The PDK used here is IHP SG13G2 with a modified .lib file: the timing, capacitance and power values were changed, while the .lef, .gds and wire RC files are unchanged. All results below are for the modified .lib, and differ from what the original PDK gives.

### config.mk
export PLATFORM = ihp-sg13g2
export DESIGN_NAME = switch_debouncer
export DESIGN_NICKNAME = d
export VERILOG_FILES = /design/src/rtl/switch_debouncer.sv
export SDC_FILE = /design/constraint.sdc
export NUM_CORES = 1
export LEC_CHECK = 0
export BUFFER_PORTS_ARGS = -buffer_cell sg13g2_buf_2
export CAP_MARGIN = 20
export CORE_MARGIN = 30
export CORE_UTILIZATION = 55
export CTS_CLUSTER_SIZE = 8
export DETAILED_ROUTE_END_ITERATION = 10
export GPL_ROUTABILITY_DRIVEN = 0
export LIB_FILES = /design/modified/sg13g2_stdcell_typ_1p20V_25C.lib
export PLACE_DENSITY = 0.78
export SLEW_MARGIN = 20
export SYNTH_ARGS = -nofsm -noshare
export SYNTH_HDL_FRONTEND = slang
export SYNTH_SLANG_ARGS = --single-unit
### constraint.sdc
create_clock -name clock -period 2 [get_ports clock]
set_input_delay 0.2 -clock clock [delete_from_list [all_inputs] [get_ports clock]]
set_output_delay 0.2 -clock clock [all_outputs]
set_load 0.02 [all_outputs]
### src/rtl/switch_debouncer.sv
// Per-channel 2-flop synchronizer plus counter-based stability filter for raw board switches.
// Optional sticky change flags (sw_changed / chg_clr) are built when SW_CHANGE_LATCH_EN is defined.
module switch_debouncer #(
    parameter int unsigned N_SW            = 2,
    parameter int unsigned DEBOUNCE_CYCLES = 1000,
    parameter int unsigned CNT_W           = 16
) (
    input  logic            clock,
    input  logic            reset,
    input  logic [N_SW-1:0] raw_sw,
    output logic [N_SW-1:0] sw_out,
    output logic [N_SW-1:0] sw_rise,
    output logic [N_SW-1:0] sw_fall
`ifdef SW_CHANGE_LATCH_EN
    ,
    output logic [N_SW-1:0] sw_changed,
    input  logic [N_SW-1:0] chg_clr
`endif
);

    typedef enum logic [1:0] {
        StStable0,
        StPend1,
        StStable1,
        StPend0
    } state_e;

    localparam logic [CNT_W-1:0] DebCnt = CNT_W'(DEBOUNCE_CYCLES);
    localparam logic [CNT_W-1:0] CntOne = CNT_W'(1);

    logic [N_SW-1:0]  s1_q, s2_q;
    logic [N_SW-1:0]  out_q, out_d;
    logic [N_SW-1:0]  rise_q, rise_d;
    logic [N_SW-1:0]  fall_q, fall_d;
    state_e           state_q [N_SW];
    state_e           state_d [N_SW];
    logic [CNT_W-1:0] cnt_q   [N_SW];
    logic [CNT_W-1:0] cnt_d   [N_SW];

    always_comb begin
        out_d  = out_q;
        rise_d = '0;
        fall_d = '0;
        for (int i = 0; i < N_SW; i++) begin
            state_d[i] = state_q[i];
            cnt_d[i]   = cnt_q[i];
            unique case (state_q[i])
                StStable0: begin
                    if (s2_q[i]) begin
                        state_d[i] = StPend1;
                        cnt_d[i]   = CntOne;
                    end else begin
                        cnt_d[i] = '0;
                    end
                end
                StPend1: begin
                    if (!s2_q[i]) begin
                        state_d[i] = StStable0;
                        cnt_d[i]   = '0;
                    end else if (cnt_q[i] == DebCnt) begin
                        state_d[i] = StStable1;
                        out_d[i]   = 1'b1;
                        rise_d[i]  = 1'b1;
                        cnt_d[i]   = '0;
                    end else begin
                        cnt_d[i] = cnt_q[i] + CntOne;
                    end
                end
                StStable1: begin
                    if (!s2_q[i]) begin
                        state_d[i] = StPend0;
                        cnt_d[i]   = CntOne;
                    end else begin
                        cnt_d[i] = '0;
                    end
                end
                StPend0: begin
                    if (s2_q[i]) begin
                        state_d[i] = StStable1;
                        cnt_d[i]   = '0;
                    end else if (cnt_q[i] == DebCnt) begin
                        state_d[i] = StStable0;
                        out_d[i]   = 1'b0;
                        fall_d[i]  = 1'b1;
                        cnt_d[i]   = '0;
                    end else begin
                        cnt_d[i] = cnt_q[i] + CntOne;
                    end
                end
                default: begin
                    state_d[i] = StStable0;
                    cnt_d[i]   = '0;
                end
            endcase
        end
    end

    always_ff @(posedge clock) begin
        if (!reset) begin
            s1_q   <= '0;
            s2_q   <= '0;
            out_q  <= '0;
            rise_q <= '0;
            fall_q <= '0;
            for (int i = 0; i < N_SW; i++) begin
                state_q[i] <= StStable0;
                cnt_q[i]   <= '0;
            end
        end else begin
            s1_q   <= raw_sw;
            s2_q   <= s1_q;
            out_q  <= out_d;
            rise_q <= rise_d;
            fall_q <= fall_d;
            for (int i = 0; i < N_SW; i++) begin
                state_q[i] <= state_d[i];
                cnt_q[i]   <= cnt_d[i];
            end
        end
    end

    assign sw_out  = out_q;
    assign sw_rise = rise_q;
    assign sw_fall = fall_q;

`ifdef SW_CHANGE_LATCH_EN
    logic [N_SW-1:0] chg_q, chg_d;

    // Set from the next-state pulses so the flag rises with the pulse; set beats clear.
    always_comb begin
        chg_d = (chg_q & ~chg_clr) | rise_d | fall_d;
    end

    always_ff @(posedge clock) begin
        if (!reset) begin
            chg_q <= '0;
        end else begin
            chg_q <= chg_d;
        end
    end

    assign sw_changed = chg_q;
`endif

endmodule

### ihp-sg13g2_excerpts/config.mk
# From ihp-sg13g2/config.mk (excerpt)
# The design's config.mk overrides what is set with ?=.
export DONT_USE_CELLS += \
sg13g2_lgcp_1 \
sg13g2_sighold \
sg13g2_slgcp_1 \
sg13g2_dfrbp_2
export MIN_ROUTING_LAYER    ?= Metal2
export MAX_ROUTING_LAYER    ?= Metal5
### ihp-sg13g2_excerpts/tech.lef
# From ihp-sg13g2/lef/sg13g2_tech.lef (excerpt)
LAYER Metal2
  TYPE ROUTING ;
  DIRECTION VERTICAL ;
  PITCH 0.48 ;
  WIDTH 0.20 ;
END Metal2
LAYER Metal3
  TYPE ROUTING ;
  DIRECTION HORIZONTAL ;
  PITCH 0.42 ;
  WIDTH 0.20 ;
END Metal3
LAYER Metal4
  TYPE ROUTING ;
  DIRECTION VERTICAL ;
  PITCH 0.48 ;
  WIDTH 0.20 ;
END Metal4
LAYER Metal5
  TYPE ROUTING ;
  DIRECTION HORIZONTAL ;
  PITCH 0.42 ;
  WIDTH 0.20 ;
END Metal5
# From ihp-sg13g2/lef/sg13g2_stdcell.lef (excerpt)
SITE CoreSite
  CLASS CORE ;
  SIZE 0.48 BY 3.78 ;
END CoreSite
### ihp-sg13g2_excerpts/setRC.tcl
# From ihp-sg13g2/setRC.tcl (excerpt)
# kohm/um and pF/um, for estimates until the routed wires are extracted.
set_layer_rc -layer Metal2 -resistance 2.53519E-03 -capacitance 1.69121E-04
set_layer_rc -layer Metal3 -resistance 1.54329E-03 -capacitance 1.82832E-04
set_layer_rc -layer Metal4 -resistance 6.31424E-04 -capacitance 1.66454E-04
set_layer_rc -layer Metal5 -resistance 6.84051E-04 -capacitance 8.57431E-05
set_wire_rc -signal -resistance 2.07259E-03 -capacitance 1.73072E-04
set_wire_rc -clock -resistance 2.48603E-03 -capacitance 1.44812E-04
### ihp-sg13g2_excerpts/modified/cells.lib
/* Modified .lib (not the original IHP SG13G2 values) */
/* An excerpt, not the whole library; the values are the modified ones that the flow read. Cells:
   for some kinds of gate, the type with the most instances after synthesis of the first run. It
   also covers part of the worst setup path after synthesis of the first run. Some of that path's
   arcs have their delay table, with only the index points near the path's slews and loads. Of an
   arc's conditions, only those that set its delay on the path are kept. Further tables are
   examples, with their first few index points only. Everything else is left out. */
/* /design/modified/sg13g2_stdcell_typ_1p20V_25C.lib (modified) */
library (sg13g2_stdcell_typ_1p20V_25C) {
  delay_model : table_lookup;
  capacitive_load_unit (1,pf);
  leakage_power_unit : "1pW";
  time_unit : "1ns";
  voltage_unit : "1V";
  nom_voltage : 1.2;
  power_lut_template (POWER_7x7ds1) {
    variable_1 : input_transition_time;
    variable_2 : total_output_net_capacitance;
  }
  lu_table_template (TIMING_DELAY_7x7ds1) {
    variable_1 : input_net_transition;
    variable_2 : total_output_net_capacitance;
  }
  power_lut_template (passive_POWER_7x1ds1) {
    variable_1 : input_transition_time;
  }
  cell (sg13g2_a21oi_1) {
    area : 9.072;
    cell_leakage_power : 112.187;
    pin (Y) {
      direction : "output";
      function : "!((A1*A2)+B1)";
      timing () {
        related_pin : "A1";
        timing_sense : negative_unate;
        timing_type : combinational;
        cell_rise (TIMING_DELAY_7x7ds1) {
          index_1 ("0.0186, 0.0966, 0.174");
          index_2 ("0.001, 0.0234");
          values ( \
            "0.041281, 0.157259", \
            "0.0639301, 0.185823", \
            "0.0763282, 0.209838" \
          );
        }
      }
    }
    pin (A1) {
      direction : "input";
      capacitance : 0.00316462;
    }
    pin (A2) {
      direction : "input";
      capacitance : 0.00320196;
    }
    pin (B1) {
      direction : "input";
      capacitance : 0.0030222;
    }
  }
  cell (sg13g2_and2_1) {
    area : 9.072;
    cell_leakage_power : 89.4465;
    pin (X) {
      direction : "output";
      function : "(A*B)";
      timing () {
        related_pin : "A";
        timing_sense : positive_unate;
        timing_type : combinational;
        cell_rise (TIMING_DELAY_7x7ds1) {
          index_1 ("0.0186, 0.0966");
          index_2 ("0.001, 0.0234");
          values ( \
            "0.0483972, 0.0986099", \
            "0.0718957, 0.122819" \
          );
        }
      }
    }
    pin (A) {
      direction : "input";
      capacitance : 0.00256799;
    }
    pin (B) {
      direction : "input";
      capacitance : 0.00256148;
    }
  }
  cell (sg13g2_buf_1) {
    area : 7.2576;
    cell_leakage_power : 97.079;
    pin (X) {
      direction : "output";
      function : "A";
      timing () {
        related_pin : "A";
        timing_sense : positive_unate;
        timing_type : combinational;
        cell_rise (TIMING_DELAY_7x7ds1) {
          index_1 ("0.0186, 0.0966, 0.174");
          index_2 ("0.001, 0.0234, 0.039");
          values ( \
            "0.0357846, 0.0830268, 0.114402", \
            "0.0597415, 0.107444, 0.13887", \
            "0.0747274, 0.122961, 0.154327" \
          );
        }
      }
    }
    pin (A) {
      direction : "input";
      capacitance : 0.00276134;
    }
  }
  cell (sg13g2_dfrbpq_1) {
    area : 48.9888;
    cell_leakage_power : 387.992;
    pin (Q) {
      direction : "output";
      function : "IQ";
      timing () {
        related_pin : "CLK";
        timing_sense : non_unate;
        timing_type : rising_edge;
        cell_rise (TIMING_DELAY_7x7ds1) {
          index_1 ("0.0186, 0.0966");
          index_2 ("0.0234, 0.039");
          values ( \
            "0.168383, 0.201303", \
            "0.197374, 0.230382" \
          );
        }
      }
    }
    pin (CLK) {
      direction : "input";
      capacitance : 0.00288047;
      internal_power () {
        rise_power (passive_POWER_7x1ds1) {
          index_1 ("0.0186, 0.0966");
          values ( \
            "0.0134771, 0.0130058" \
          );
        }
      }
    }
    pin (D) {
      direction : "input";
      capacitance : 0.0014764;
    }
    pin (RESET_B) {
      direction : "input";
      capacitance : 0.00529013;
    }
    ff (IQ,IQN) {
      clear : "RESET_B'";
      clocked_on : "CLK";
      next_state : "D";
    }
  }
  cell (sg13g2_inv_1) {
    area : 5.4432;
    cell_leakage_power : 35.2818;
    pin (Y) {
      direction : "output";
      function : "!(A)";
      timing () {
        related_pin : "A";
        timing_sense : negative_unate;
        timing_type : combinational;
        cell_rise (TIMING_DELAY_7x7ds1) {
          index_1 ("0.0186, 0.0966");
          index_2 ("0.001, 0.0234, 0.039");
          values ( \
            "0.0115162, 0.0475423, 0.0717567", \
            "0.0223067, 0.0713322, 0.0965115" \
          );
        }
      }
    }
    pin (A) {
      direction : "input";
      capacitance : 0.00367034;
    }
  }
  cell (sg13g2_mux2_1) {
    area : 18.144;
    cell_leakage_power : 214.315;
    pin (X) {
      direction : "output";
      function : "(!S*A0)+(S*A1)";
      timing () {
        related_pin : "A0";
        timing_sense : positive_unate;
        timing_type : combinational;
        cell_rise (TIMING_DELAY_7x7ds1) {
          index_1 ("0.0186, 0.0966, 0.174");
          index_2 ("0.001, 0.0234, 0.039");
          values ( \
            "0.0653205, 0.123709, 0.160411", \
            "0.0946831, 0.153347, 0.190128", \
            "0.114664, 0.174066, 0.210966" \
          );
        }
      }
    }
    pin (A0) {
      direction : "input";
      capacitance : 0.00372594;
    }
    pin (A1) {
      direction : "input";
      capacitance : 0.00386538;
    }
    pin (S) {
      direction : "input";
      capacitance : 0.00676742;
    }
  }
  cell (sg13g2_nand2_1) {
    area : 7.2576;
    cell_leakage_power : 89.3702;
    pin (Y) {
      direction : "output";
      function : "!(A*B)";
    }
    pin (A) {
      direction : "input";
      capacitance : 0.00357855;
    }
    pin (B) {
      direction : "input";
      capacitance : 0.00369287;
    }
  }
  cell (sg13g2_nand4_1) {
    area : 10.8864;
    pin (Y) {
      direction : "output";
      function : "!(A*B*C*D)";
      timing () {
        related_pin : "A";
        timing_sense : negative_unate;
        timing_type : combinational;
        cell_fall (TIMING_DELAY_7x7ds1) {
          index_1 ("0.0186, 0.0966");
          index_2 ("0.001, 0.0234, 0.039");
          values ( \
            "0.0508566, 0.210227, 0.319256", \
            "0.0741226, 0.239856, 0.349294" \
          );
        }
      }
      timing () {
        related_pin : "C";
        timing_sense : negative_unate;
        timing_type : combinational;
        cell_fall (TIMING_DELAY_7x7ds1) {
          index_1 ("0.0966, 0.174, 0.3294");
          index_2 ("0.001, 0.0234");
          values ( \
            "0.0933076, 0.255521", \
            "0.109259, 0.278721", \
            "0.132821, 0.320392" \
          );
        }
      }
    }
    pin (A) {
      direction : "input";
      capacitance : 0.00356008;
    }
    pin (B) {
      direction : "input";
      capacitance : 0.00373282;
    }
    pin (C) {
      direction : "input";
      capacitance : 0.00375605;
    }
    pin (D) {
      direction : "input";
      capacitance : 0.00371918;
    }
  }
  cell (sg13g2_nor2_1) {
    area : 7.2576;
    cell_leakage_power : 44.7787;
    pin (Y) {
      direction : "output";
      function : "!(A+B)";
      timing () {
        related_pin : "B";
        timing_sense : negative_unate;
        timing_type : combinational;
        cell_rise (TIMING_DELAY_7x7ds1) {
          index_1 ("0.0186, 0.0966, 0.174");
          index_2 ("0.001, 0.0234, 0.039");
          values ( \
            "0.0255195, 0.120876, 0.185743", \
            "0.0419892, 0.146295, 0.211234", \
            "0.0508854, 0.170243, 0.236109" \
          );
        }
      }
      internal_power () {
        related_pin : "B";
        rise_power (POWER_7x7ds1) {
          index_1 ("0.0186, 0.0966");
          index_2 ("0.001, 0.0234");
          values ( \
            "0.00186792, 0.00221729", \
            "0.00179816, 0.00200548" \
          );
        }
      }
    }
    pin (A) {
      direction : "input";
      capacitance : 0.00416573;
    }
    pin (B) {
      direction : "input";
      capacitance : 0.00399911;
    }
  }
  cell (sg13g2_nor4_2) {
    area : 21.7728;
    pin (Y) {
      direction : "output";
      function : "!(A+B+C+D)";
      timing () {
        related_pin : "C";
        timing_sense : negative_unate;
        timing_type : combinational;
        cell_rise (TIMING_DELAY_7x7ds1) {
          index_1 ("0.174, 0.3294");
          index_2 ("0.001, 0.0468, 0.078");
          values ( \
            "0.0943776, 0.30018, 0.433552", \
            "0.110813, 0.335614, 0.470238" \
          );
        }
      }
    }
    pin (A) {
      direction : "input";
      capacitance : 0.00788967;
    }
    pin (B) {
      direction : "input";
      capacitance : 0.00783251;
    }
    pin (C) {
      direction : "input";
      capacitance : 0.00777072;
    }
    pin (D) {
      direction : "input";
      capacitance : 0.00758154;
    }
  }
  cell (sg13g2_o21ai_1) {
    area : 9.072;
    cell_leakage_power : 84.8488;
    pin (Y) {
      direction : "output";
      function : "!((A1+A2)*B1)";
      timing () {
        related_pin : "A1";
        timing_sense : negative_unate;
        timing_type : combinational;
        cell_rise (TIMING_DELAY_7x7ds1) {
          index_1 ("0.0186, 0.0966, 0.174");
          index_2 ("0.001, 0.0234");
          values ( \
            "0.05481, 0.183374", \
            "0.0781856, 0.209946", \
            "0.0933849, 0.232687" \
          );
        }
      }
    }
    pin (A1) {
      direction : "input";
      capacitance : 0.00384357;
    }
    pin (A2) {
      direction : "input";
      capacitance : 0.00380828;
    }
    pin (B1) {
      direction : "input";
      capacitance : 0.00365898;
    }
  }
  cell (sg13g2_or2_1) {
    area : 9.072;
    cell_leakage_power : 88.4691;
    pin (X) {
      direction : "output";
      function : "(A+B)";
      timing () {
        related_pin : "A";
        timing_sense : positive_unate;
        timing_type : combinational;
        cell_rise (TIMING_DELAY_7x7ds1) {
          index_1 ("0.0186, 0.0966, 0.174");
          index_2 ("0.001, 0.0234");
          values ( \
            "0.0467844, 0.101543", \
            "0.0776302, 0.132823", \
            "0.0975225, 0.153437" \
          );
        }
      }
    }
    pin (A) {
      direction : "input";
      capacitance : 0.00340687;
    }
    pin (B) {
      direction : "input";
      capacitance : 0.00317003;
    }
  }
  cell (sg13g2_tiehi) {
    area : 7.2576;
    cell_leakage_power : 35.4203;
    pin (L_HI) {
      direction : "output";
      function : "1";
    }
  }
  cell (sg13g2_xnor2_1) {
    area : 14.5152;
    cell_leakage_power : 218.139;
    pin (Y) {
      direction : "output";
      function : "!(A^B)";
      internal_power () {
        related_pin : "B";
        rise_power (POWER_7x7ds1) {
          index_1 ("0.0186, 0.0966, 0.174");
          index_2 ("0.001, 0.0234");
          values ( \
            "0.00692055, 0.00689179", \
            "0.0066272, 0.00676435", \
            "0.00663205, 0.00677648" \
          );
        }
      }
    }
    pin (A) {
      direction : "input";
      capacitance : 0.00708346;
    }
    pin (B) {
      direction : "input";
      capacitance : 0.00641127;
    }
  }
  cell (sg13g2_xor2_1) {
    area : 14.5152;
    pin (X) {
      direction : "output";
      function : "(A^B)";
      timing () {
        related_pin : "B";
        timing_sense : positive_unate;
        timing_type : combinational;
        when : "!A";
        cell_fall (TIMING_DELAY_7x7ds1) {
          index_1 ("0.0966, 0.174, 0.3294");
          index_2 ("0.001, 0.0234");
          values ( \
            "0.0740375, 0.115192", \
            "0.0880658, 0.130256", \
            "0.107954, 0.152204" \
          );
        }
      }
    }
    pin (A) {
      direction : "input";
      capacitance : 0.00723904;
    }
    pin (B) {
      direction : "input";
      capacitance : 0.00647087;
    }
  }
}
(results with the modified .lib)
# --- Cells and area after synthesis of the first run, for the excerpt's cell types ---
synth_cells_by_type:
  columns: ["lib_cell", "count", "total_area_um2"]
  rows:
  - ["dfrbpq_1", 46, 2253.5]
  - ["nor2_1", 39, 283.0]
  - ["xnor2_1", 17, 246.8]
  - ["nand2_1", 17, 123.4]
  - ["xor2_1", 14, 203.2]
  - ["inv_1", 12, 65.3]
  - ["nand4_1", 8, 87.1]
  - ["and2_1", 7, 63.5]
  - ["buf_1", 6, 43.5]
  - ["a21oi_1", 4, 36.3]
  - ["o21ai_1", 4, 36.3]
  - ["or2_1", 3, 27.2]
  - ["mux2_1", 2, 36.3]
  - ["nor4_2", 1, 21.8]
  - ["tiehi", 1, 7.3]
  - ["other types (10)", 32, 330.2]
  - ["total", 213, 3864.7]

# --- Worst setup path after synthesis of the first run, arc by arc ---
# No wires, ideal clock.
synth_path_start:
  kind: "register to register"
  launch_clock_arrival_ns: 0.0000
synth_path_arcs:
  columns: ["lib_cell", "arc", "edge_in_out", "input_slew_ns", "output_load_pF", "cell_delay_ns", "t_out_ns"]
  rows:
  - ["dfrbpq_1", "CLK->Q", "rise->rise", 0.0000, 0.0258, 0.1666, 0.1666]
  - ["nand4_1", "A->Y", "rise->fall", 0.0858, 0.0264, 0.2566, 0.4233]
  - ["nor4_2", "C->Y", "fall->rise", 0.2804, 0.0217, 0.2044, 0.6276]
  - ["nand4_1", "C->Y", "rise->fall", 0.1878, 0.0064, 0.1524, 0.7800]
  - ["xor2_1", "B->X", "fall->fall", 0.1062, 0.0039, 0.0811, 0.8611]
  - ["nor2_1", "B->Y", "fall->rise", 0.0388, 0.0015, 0.0318, 0.8929]
synth_path_end:
  arrival_ns: 0.8929
  t_required_ns: 1.9100
  slack_ns: 1.0171

(results with the modified .lib)
==> metrics.md, run 1 <==
| Metric | Value |
|---|---|
| Iter 0 DRT Violations | 115 |
| Inst Count DP | 264 |
| Port bufs | 9 |
| Average vias per placed instance | 5.25 |
| Average wire per standard cell | 18.0 um |
| Leading cell types in the layout, fill and taps excluded | 46 x dfrbpq_1, 46 x tiehi, 39 x nor2_1 |
| Sink Count | 46 |
| Leak pwr | between 100 and 150 nW |
| Tap Count | 0 |
| Initial antenna violation count | 0 |
| Minimum period implied by the final worst setup slack | between 1 and 1.5 ns |
| Core box area | 6950 um^2 |
| Post-Syn Area | 3860 um^2 |
| Die extent in x | 144 um |
| Warnings from Yosys | 1 |
| Largest net degree at the start of global routing | 9 |
| Register area share after synthesis | 0.583 |
| CTS tree | built |
| Nets@finish | 279 |
| Syn_area_per_cell | 18.1 um^2 |
| Relative slew slack | 0.858 |
| Period utilization | 0.554 |
| Via count | 1,444 |
| Die area | 20,700 um^2 |
| Critical path type | flop to flop |
| Cells taking the most area after synthesis | dfrbpq_1 58%, nor2_1 7.3%, xnor2_1 6.4%, xor2_1 5.3%, nand2_1 3.2% |
| Total grt overflow | 0 |
| Crit-path max FO | 5 |
| Final hold vios | 0 |
| Final std cells w/o fill | 275 |
| Final Skew | 0.00360 ns |
| I/O Pins | 10 |
| Largest area contributor in the netlist | dfrbpq_1 |
| Max Cap Violations | 0 |
| Vias in the first global route | 1,449 |
| Hold-fix buffers, CTS | 0 |
| HP Class | input port to flop |
| WP data arrival | 1.18 ns |
| Clock slew seen by the registers of the worst setup and hold paths | 0.03 ns |
| # resized after CTS | 0 |
| Max-fanout violation count | 0 |
| Yosys cell types | 25 |
| Setup TNS Final | 0 ns |
| First-pass detailed-route iteration total | 4 |
| DRC viols | 0 |
| Syn Inst Count | approximately 210 |
| Critical path data required time | approximately 2.1 ns |
| RSZ-0062 raised after global routing | no |
| First-pass GRT wire length | about 8300 um |
| Fill cells | 370 |
| Routed Antenna Nets | 0 |
| Total Wirelength | 4950 um |
| Worst-case vdd ir drop | 2.22 mV |
| Final setup viols | 0 |
| Status | finished, final reports clean |
| Metal2 capacity usage during global routing | 0.104 |
| Worst-skew pair later-pin latency | 0.16 ns |
| Pwr per Cell Area | 443 nW/um^2 |
| Detailed placement HPWL | 3790 um |
| GRT Metal3 Usage | 0.0480 |
| Worst Max-Slew Pin Slew | 0.356 ns |
| Clk buf depth | 2 |
| Synth top area share | 0.583 |
| Initial Util | 0.556 |
| Die Ht | ~140 um |
| Most Crowded Layer GR | Metal2 |
| Ant diodes | 0 |
| CTS Root Cell | buf_4 |
| H-tree depth | 3 |
| Metal4 Resource Use GR | 0 |
| Tot GR Track Use | 0.0364 |
| TritonCTS Buffers | 9 |
| Maximum clock frequency | between 900 and 1000 MHz |
| Post-CTS setup buffer count | 0 |
| Worst Setup Start Kind | flop |
| Core Rows | 22 |
| #FFs+latches synth | 46 |
| R2R Setup Slk | ~0.9 ns |
| Area Growth Syn to Fin | 13.8% |
| Slew Limit Fails | 0 |
| Layout cell share with drive strength beyond 1 | 0.0800 |
| Setup crit end kind | flop |
==> report_power, final <==
group,total (mW),internal (mW),switching [mW]
clock network,0.381,0.178,0.203
logic,0.0312,0.0100,0.0211
registers,1.54,1.53,0.00532
total,1.95,1.72,0.229
==> worst max-delay path: stages (launching register included) <==
cell,delay [ns]
dfrbpq_1,0.19
nand4_1,0.30
nor4_1,0.30
nand2_1,0.12
xor2_1,0.08
nor2_1,0.04
==> stage by stage <==
step	worst slack [ns]	power (mW)	util	cell area, um^2	hold WS (ns)
after floorplan	1.02	1.57	-	4190	0.185
after global placement	0.947	1.58	0.612	4250	0.187
after detailed placement	0.889	1.58	0.612	4250	0.190
after CTS	0.883	1.96	0.633	4400	0.140
after global routing	0.771	2.00	0.633	4400	0.128
final	0.892	1.95	0.633	4400	0.144
==> logic make-up (layout without fill, tap and decap cells) <==
kind of cell / Yosys count / count (layout) / share of synthesized area
muxes: 2 / 2 / 0.00939
buffers and inverters: 18 / 35 / 0.0282
DFF: 46 / 46 / 0.583
AOI/OAI and AO/OA: 9 / 9 / 0.0221
other: 1 / 46 / 0.00188
and+or+nand+nor: 106 / 106 / 0.239
xor gates and xnor gates: 31 / 31 / 0.116
==> metal layers <==
layer / wire length [um] / part of all wire
Metal4: 131 / 0.026
Metal2: 3020 / 0.61
Metal5: 0 / 0
Metal3: 1800 / 0.36
==> registers in the layout (all words and copies together), names as in the netlist <==
signal,flops
cnt_q,32
state_q,4
s1_q,2
s2_q,2
sw_fall,2
sw_out,2
sw_rise,2
==> area by class of cell <==
class | count | area (um^2) | area share
Timing Repair Buffer | 12 | 103 | 0.0235
Multi-Input combinational cell | 148 | 1500 | 0.340
Inverter | 12 | 65.3 | 0.0148
Tie cell | 46 | 334 | 0.0759
Sequential cell | 46 | 2250 | 0.512
Clock buffer | 11 | 149 | 0.0338
==> path summary, 6_finish.rpt <==
path	startpoint	endpoint	depth (start not counted)
worst max register to register	cnt_q[0][17]	cnt_q[0][31]	5
worst max-delay path	cnt_q[0][17]	cnt_q[0][31]	5
worst min-delay path	raw_sw[0]	s1_q[0]	2
worst min register to register	s1_q[1]	s2_q[1]	1
==> Yosys cell counts <==
cell and instances:
or4_1 1, nand3_1 6, buf_1 6, nor2b_1 4, or2_1 3, or3_1 1, dfrbpq_1 46, or2_2 1
nor4_2 1, and2_1 7, nor3_1 3, tiehi 1, nor2_1 39, and3_1 4, nand2_1 17, nor4_1 6
a21o_1 1, nand2b_1 5, mux2_1 2, o21ai_1 4, xor2_1 14, a21oi_1 4, nand4_1 8, xnor2_1 17
inv_1 12
Power figures use the tool's default switching activity.
==> inputs of run 2 (changes only) <==
- ABC_AREA: not set -> 1
- CORE_UTILIZATION: 55 -> 53
- clock period: 2 -> 1 ns (I/O delays scaled with it)
(results with the modified .lib)
==> run 2 against run 1 <==
Effect of this change:
- total power up 100%
- first-iteration DRC count up 4.3%
- critical path depth up 6
- fmax up 12%
- area after synthesis down 2.8%
- wire length up 6.4%
- sequential share of layout area down 1.2 points
- sequential power up 99%
==> metrics.md, run 2 <==
| Metric | Value |
|---|---|
| Leak pwr | 110 nW (-3.6%) |
| Synth top area share | 0.600 (+0.0169) |
| Tap Count | 0 (unchanged) |
| Die area | 20,800 um^2 (+0.49%) |
| Metal2 capacity usage during global routing | 0.0953 (-0.00916) |
| Max Cap Violations | 0 (unchanged) |
| TritonCTS Buffers | 9 (unchanged) |
| Largest net degree at the start of global routing | 9 (unchanged) |
| Largest register FFs | 32 (unchanged) |
| Setup ws final | 0.00924 ns (-0.883 ns) |
| HP Class | input port to flop |
| I/O Pins | 10 (unchanged) |
| CTS tree | built |
| Top cells by count, synth | 46 x dfrbpq_1, 44 x nor2_1, 38 x inv_1 |
| Hold-fix buffers, CTS | 0 (unchanged) |
| Reg area | 2260 um^2 (+0.40%) |
| Ant diodes | 0 (unchanged) |
| Detailed placement HPWL | 3910 um (+3.2%) |
| Status | finished, final reports clean |
| H-tree depth | 3 (unchanged) |
| Slew Limit Fails | 0 (unchanged) |
| Post-Syn Area | 3760 um^2 (-2.8%) |
| Minimum period implied by the final worst setup slack | 0.991 ns (-0.117 ns) |
| Sum of buffers and inverters on the critical path | 2 (+2) |
| Initial Util | 0.541 (-0.0157) |
| Clock slew seen by the registers of the worst setup and hold paths | 0.03 ns (about the same) |
| Reg2Reg Depth | 11 (+6) |
| Critical path's most frequent cell | nor3_2 |
| Layout cell share with drive strength beyond 1 | 0.122 (+0.0419) |
| Period utilization | 0.991 (+0.437) |
| First-pass GRT wire length | 8420 um (+1.0%) |
| Clk buf depth | 2 (unchanged) |
| Iter 0 DRT Violations | 120 (+4.3%) |
| Fill cells | 349 (-5.7%) |
| Crit-path max FO | 3 (-2) |
| First-pass detailed-route iteration total | 4 (unchanged) |
| Syn_area_per_cell | 16.4 um^2 (-9.6%) |
| Register area share after synthesis | 0.600 (+0.0169) |
| Area of the multi-input gates | 1290 um^2 (-13%) |
| DRC viols | 0 (unchanged) |
| Die extent in x | 144 um (+0.25%) |
| Critical path type | flop to flop |
| Max-fanout violation count | 0 (unchanged) |
| Commonest non-fill, non-tap cell in the layout | tiehi |
| Via count | 1,600 (+11%) |
| Average wire per standard cell | 16.5 um (-8.5%) |
| CTS Root Cell | buf_4 |
| Reg2reg end | cnt_q[0][14] |
| #FFs+latches synth | 46 (unchanged) |
| Cells taking the most area after synthesis | dfrbpq_1 60%, nor2_1 8.5%, nor3_1 7.2%, inv_1 5.5%, nand2_1 2.9% |
| Worst hold path startpoint | raw_sw[0] |
| Hold Crit Depth | 2 (unchanged) |
| Final Skew | 0.00460 ns (+0.00100 ns) |
| Area Growth Syn to Fin | 20.5% |
| RSZ-0062 raised after global routing | yes |
| Metal4 Resource Use GR | 0 (unchanged) |
| Most common flop cell mapped by yosys | dfrbpq_1 |
| Syn Inst Count | 229 (+7.5%) |
| CP top delay family | simple AND/OR/NAND/NOR gates |
| Pwr per Cell Area | 865 nW/um^2 (+95%) |
| Cells along the critical path | nand2_2, nor3_2, nand3_1, nor3_2, nand3_1, nor3_2, buf_1, buf_2, and2_1, nor2_1, nor2_1 |
| Sink Count | 46 (unchanged) |
| Die Ht | 144 um (+0.25%) |
| Hold EP | s1_q[0] |
| R2R Setup Slk | 0.009 ns (-0.88 ns) |
| Slowest stage delay, CP | 0.15 ns (-0.15 ns) |
| Util after Layout | 0.652 (+0.0183) |
| Final Cell Area | 4530 um^2 (+2.9%) |
| Most Crowded Layer GR | Metal2 |
| Relative slew slack | 0.927 (+0.0685) |
| Vias in the first global route | 1,545 (+6.6%) |
| Largest registers | cnt_q: 32 flops, state_q: 4 flops |
| Worst Setup Start Kind | flop |
| Port bufs | 9 (unchanged) |
| Final setup viols | 0 (unchanged) |
| Total Wirelength | 5270 um (+6.4%) |
| Most common cell in the netlist | dfrbpq_1 |
| Warnings from Yosys | 1 (unchanged) |
| Worst Max-Slew Pin Slew | 0.184 ns (-0.172 ns) |
| Yosys cell types | 19 (-24%) |
| Worst reg2reg startpoint | cnt_q[0][1] |
| Setup crit end kind | flop |
| Nets@finish | 320 (+15%) |
| Worst-skew pair later-pin latency | 0.16 ns (about the same) |
| Dpl ws | 0.00710 ns (-0.882 ns) |
| Routed Antenna Nets | 0 (unchanged) |
| Initial antenna violation count | 0 (unchanged) |
| Core Rows | 22 (unchanged) |
| WP data arrival | 1.07 ns (-0.11 ns) |
| Dpl cell area | 4270 um^2 (+0.34%) |
| Tot GR Track Use | 0.0350 (-0.00147) |
| Average vias per placed instance | 5.00 (-4.8%) |
| Final hold vios | 0 (unchanged) |
| Critical path data required time | 1.08 ns (-0.99 ns) |
| CP max-delay cell | dfrbpq_2 |
| Largest Register | cnt_q |
| GRT Metal3 Usage | 0.0498 (+0.00175) |
| Worst-case vdd ir drop | 11.1 mV (+400%) |
| Power Total | 3.92 mW (+100%) |
| Maximum clock frequency | 1010 MHz (+12%) |
| Largest area contributor in the netlist | dfrbpq_1 |
| Total grt overflow | 0 (unchanged) |
| Core box area | 6950 um^2 (unchanged) |
| Leading cell types in the layout, fill and taps excluded | 46 x tiehi, 42 x nor2_1, 41 x dfrbpq_1 |
-- run 2: cell types whose count changed after synthesis, sizes merged, moves of 5 or more --
cell,change
and2,+5
buf,-5
inv,+26
nand4,-5
nor2,+5
nor3,+33
xnor2,-13
xor2,-14
-- run 2: worst max path at each step --
stage | start | to | slack (ns) | cells after the start
global placement | cnt_q[0][1] | cnt_q[0][15] | 0.03 | 9
CTS | cnt_q[0][1] | cnt_q[0][15] | 0.004 | 9
global route | cnt_q[0][1] | cnt_q[0][15] | -0.08 | 9
floorplan | cnt_q[0][16] | cnt_q[0][31] | -0.11 | 9
finish | cnt_q[0][1] | cnt_q[0][14] | 0.009 | 11
detailed placement | cnt_q[0][1] | cnt_q[0][15] | 0.007 | 9
-- run 2: power breakdown --
group	switching, mW	internal [mW]
registers	0.00468	3.05
clock network	0.413	0.399
logic	0.0341	0.0107
total	0.452	3.46
-- run 2: stage by stage --
| stage | setup TNS (ns) | std cells | hold WS (ns) |
|---|---|---|---|
| 6_report | 0 | 320 | 0.0432 |
| 5_1_grt | -0.310 | 320 | 0.0220 |
| 4_1_cts | 0 | 312 | 0.0335 |
| 3_5_place_dp | 0 | 296 | 0.190 |
| 3_3_place_gp | 0 | 296 | 0.187 |
| 2_1_floorplan | -0.358 | 274 | 0.167 |
-- run 2: metal layers --
metal | up-vias | wire length (um) | part of all wire
Metal1 | 906 | - | -
Metal2 | 656 | 3070 | 0.58
Metal3 | 38 | 1980 | 0.38
Metal4 | 0 | 215 | 0.041
Metal5 | - | 0 | 0
-- run 2: logic make-up (layout without fill, tap and decap cells) --
kind of cell,Yosys count,in the layout,share of synthesized area
XOR/XNOR,4,4,0.0155
other,1,46,0.00193
AO/OA/AOI/OAI,7,7,0.0169
flip-flops,46,46,0.600
AND/OR/NAND/NOR,132,132,0.309
buffers and inverters,39,85,0.0570
-- run 2: area by class of cell --
class	count	share of cell area
Clock buffer	15	0.0393
Timing Repair Buffer	32	0.0557
Multi-Input combinational cell	143	0.286
Tie cell	46	0.0737
Inverter	38	0.0457
Sequential cell	46	0.500
-- run 2: repair_timing --
action                     4_1_cts  5_1_grt
resized for setup                0        7
setup buffers                    1        8
setup endpoints to repair        1        7
pin swaps                        0        2
==> inputs of run 3 (changes only) <==
- ABC_AREA: 1 -> 0
- CORE_UTILIZATION: 53 -> 55
- CTS_BUF_LIST: not set -> sg13g2_buf_2
- clock period: 1 -> 1.2 ns (I/O delays scaled with it)
(results with the modified .lib)
==> run 3 against run 2 <==
Effect of this change:
- via count down 13%
- wire length decreased by 10%
- core utilization shrank 2.0 points
- clock power down 39%
- sequential power decreased by 17%
- cell count shrank 13%
- first-iteration DRC count decreased by 29%
- critical endpoint is now sw_out[1]
- fmax fell by 3.4%
- clock-buffer cell count fell by 4
- non-clock buffer count fell by 15
- largest power group unchanged
==> metrics.md, run 3 (same netlist as run 1, synthesis figures left out) <==
| Metric | Value |
|---|---|
| Status | finished, final reports clean |
| Fill cells | 364 (+4.3%) |
| Final hold vios | 0 (unchanged) |
| Setup crit end kind | flop |
| Dpl ws | 0.189 ns (+0.182 ns) |
| Average wire per standard cell | 16.9 um (+2.4%) |
| Final setup viols | 0 (unchanged) |
| Slowest stage delay, CP | 0.24 ns (+0.09 ns) |
| Largest Register | cnt_q |
| # resized after CTS | 0 (unchanged) |
| Final Skew | 0.00754 ns (+0.00294 ns) |
| Leading cell types in the layout, fill and taps excluded | 46 x dfrbpq_1, 46 x tiehi, 39 x nor2_1 |
| Total Wirelength | 4720 um (-10%) |
| Net Sw Frac | 0.118 (+0.00248) |
| Worst Setup Start Kind | flop |
| Reg2Reg Depth | 5 (-6) |
| Clk buf depth | 2 (unchanged) |
| CTS Root Cell | buf_2 |
| Relative slew slack | 0.894 (-0.0325) |
| Vias in the first global route | 1,409 (-8.8%) |
| Largest net degree at the start of global routing | 9 (unchanged) |
| Clock slew seen by the registers of the worst setup and hold paths | 0.05 ns (+0.02 ns) |
| Initial antenna violation count | 0 (unchanged) |
| Die area | 20,700 um^2 (-0.49%) |
| Worst reg2reg startpoint | cnt_q[0][21] |
| Core Rows | 22 (unchanged) |
| R2R Setup Slk | 0.17 ns (+0.17 ns) |
| Combinational power share | 0.016 (+0.005) |
| Via count | 1,399 (-13%) |
| Reg2reg end | sw_out[1] |
| Die extent in x | 144 um (-0.25%) |
| Post-CTS setup buffer count | 0 (-1) |
| Worst-skew pair later-pin latency | 0.19 ns (+0.03 ns) |
| TritonCTS Buffers | 9 (unchanged) |
| Port bufs | 9 (unchanged) |
| Setup ws final | 0.174 ns (+0.165 ns) |
| Detailed placement HPWL | 3590 um (-8.2%) |
| Switch Pwr | 365 uW (-19%) |
| I/O Pins | 10 (unchanged) |
| Max-fanout violation count | 0 (unchanged) |
| WL Metal4 | 84 um (-61%) |
| Ant diodes | 0 (unchanged) |
| Worst-case vdd ir drop | 5.04 mV (-55%) |
| Flop pwr share | 0.823 (+0.042) |
| Area Growth Syn to Fin | 13.5% |
| Iter 0 DRT Violations | 85 (-29%) |
| Routed Antenna Nets | 0 (unchanged) |
| Worst Setup SP | cnt_q[0][21] |
| RSZ-0062 raised after global routing | no |
| Clock share of power | 0.160 (-0.047) |
| Max Cap Violations | 0 (unchanged) |
| Minimum period implied by the final worst setup slack | 1.03 ns (+0.0348 ns) |
| Pint | 2.73 mW (-21%) |
| HP Class | input port to flop |
| Nets@finish | 284 (-11%) |
| Setup TNS Final | 0 ns (unchanged) |
| Slew Limit Fails | 0 (unchanged) |
| Worst Max-Slew Pin Slew | 0.266 ns (+0.0816 ns) |
| Die Ht | 144 um (-0.25%) |
| Crit-path max FO | 5 (+2) |
| Critical path data required time | 1.29 ns (+0.21 ns) |
| Largest registers | cnt_q: 32 flops, state_q: 4 flops |
| Area of the multi-input gates | 1500 um^2 (+16%) |
| DRC viols | 0 (unchanged) |
| Period utilization | 0.855 (-0.136) |
| Hold-fix buffers, CTS | 0 (unchanged) |
| Total grt overflow | 0 (unchanged) |
| WP data arrival | 1.11 ns (+0.04 ns) |
| Maximum clock frequency | 975 MHz (-3.4%) |
| Sum of routed wire segments on Metal2 | 2950 um (-4.0%) |
| Hold Crit Depth | 2 (unchanged) |
| CP max-delay cell | nor4_1 |
| First-pass GRT wire length | 7860 um (-6.6%) |
| Sum of buffers and inverters on the critical path | 0 (-2) |
| Average vias per placed instance | 5.00 (about the same) |
| Critical path depth | 5 (-6) |
| CP top delay family | simple AND/OR/NAND/NOR gates |
| Layout cell share with drive strength beyond 1 | 0.0786 (-0.0433) |
| First-pass detailed-route iteration total | 4 (unchanged) |
| Metal3 wire len | 1690 um (-15%) |
| Largest register FFs | 32 (unchanged) |
| Cells along the critical path | and3_1, nand4_1, nor4_1, mux2_1, a21oi_1 |
| H-tree depth | 3 (unchanged) |
| Initial Util | 0.556 (+0.0157) |
| Critical path type | flop to flop |
| Core box area | 6950 um^2 (unchanged) |
| Tot GR Track Use | 0.0343 (-0.000660) |
| Leak pwr | 113 nW (+2.9%) |
| Reg area | 2250 um^2 (-0.40%) |
| CTS tree | built |
| Sink Count | 46 (unchanged) |
| Pwr per Cell Area | 706 nW/um^2 (-18%) |
| Tap Count | 0 (unchanged) |
| Setup crit end | sw_out[1] |
## run 3: cell type report
type                       instances  share of cell area
inverter                          12              0.0149
sequential                        46               0.514
clock buffer                      11              0.0227
multi-input combinational        148               0.341
timing repair buffer              17              0.0318
tie                               46              0.0761
## run 3: through the flow
step	total power [mW]	cells	hold slack, ns	cell area, um^2	utilization
6_report	3.10	280	0.0461	4390	0.632
5_1_grt	3.17	280	0.0200	4390	0.632
4_1_cts	3.12	280	0.0370	4390	0.632
3_5_place_dp	2.64	269	0.188	4290	0.617
3_3_place_gp	2.64	269	0.186	4290	0.617
2_1_floorplan	2.62	258	0.185	4190	-
## run 3: power groups by stage
stage | clock [mW] | combinational, mW | sequential, mW
2_1_floorplan | 0 | 0.0347 | 2.59
3_3_place_gp | 0 | 0.0492 | 2.59
3_5_place_dp | 0 | 0.0499 | 2.59
4_1_cts | 0.519 | 0.0500 | 2.55
5_1_grt | 0.563 | 0.0585 | 2.55
6_report | 0.496 | 0.0511 | 2.55
## run 3: worst min path at each step
stage / end / start
finish: s1_q[0] / raw_sw[0]
global route: s1_q[1] / raw_sw[1]
CTS: s1_q[0] / raw_sw[0]
detailed placement: s2_q[0] / s1_q[0]
global placement: s2_q[0] / s1_q[0]
floorplan: s2_q[0] / s1_q[0]
## run 3: worst register-to-register path, stage delays in order, from the launching register on
cell      delay [ns]
dfrbpq_1        0.19
and3_1          0.10
nand4_1         0.16
nor4_1          0.24
mux2_1          0.18
a21oi_1         0.07
## run 3: routing by layer
layer,up-vias,part of all wire,GRT usage
Metal1,812,-,-
Metal2,570,0.62,0.0961
Metal3,17,0.36,0.0470
Metal4,0,0.018,0
Metal5,-,0,0
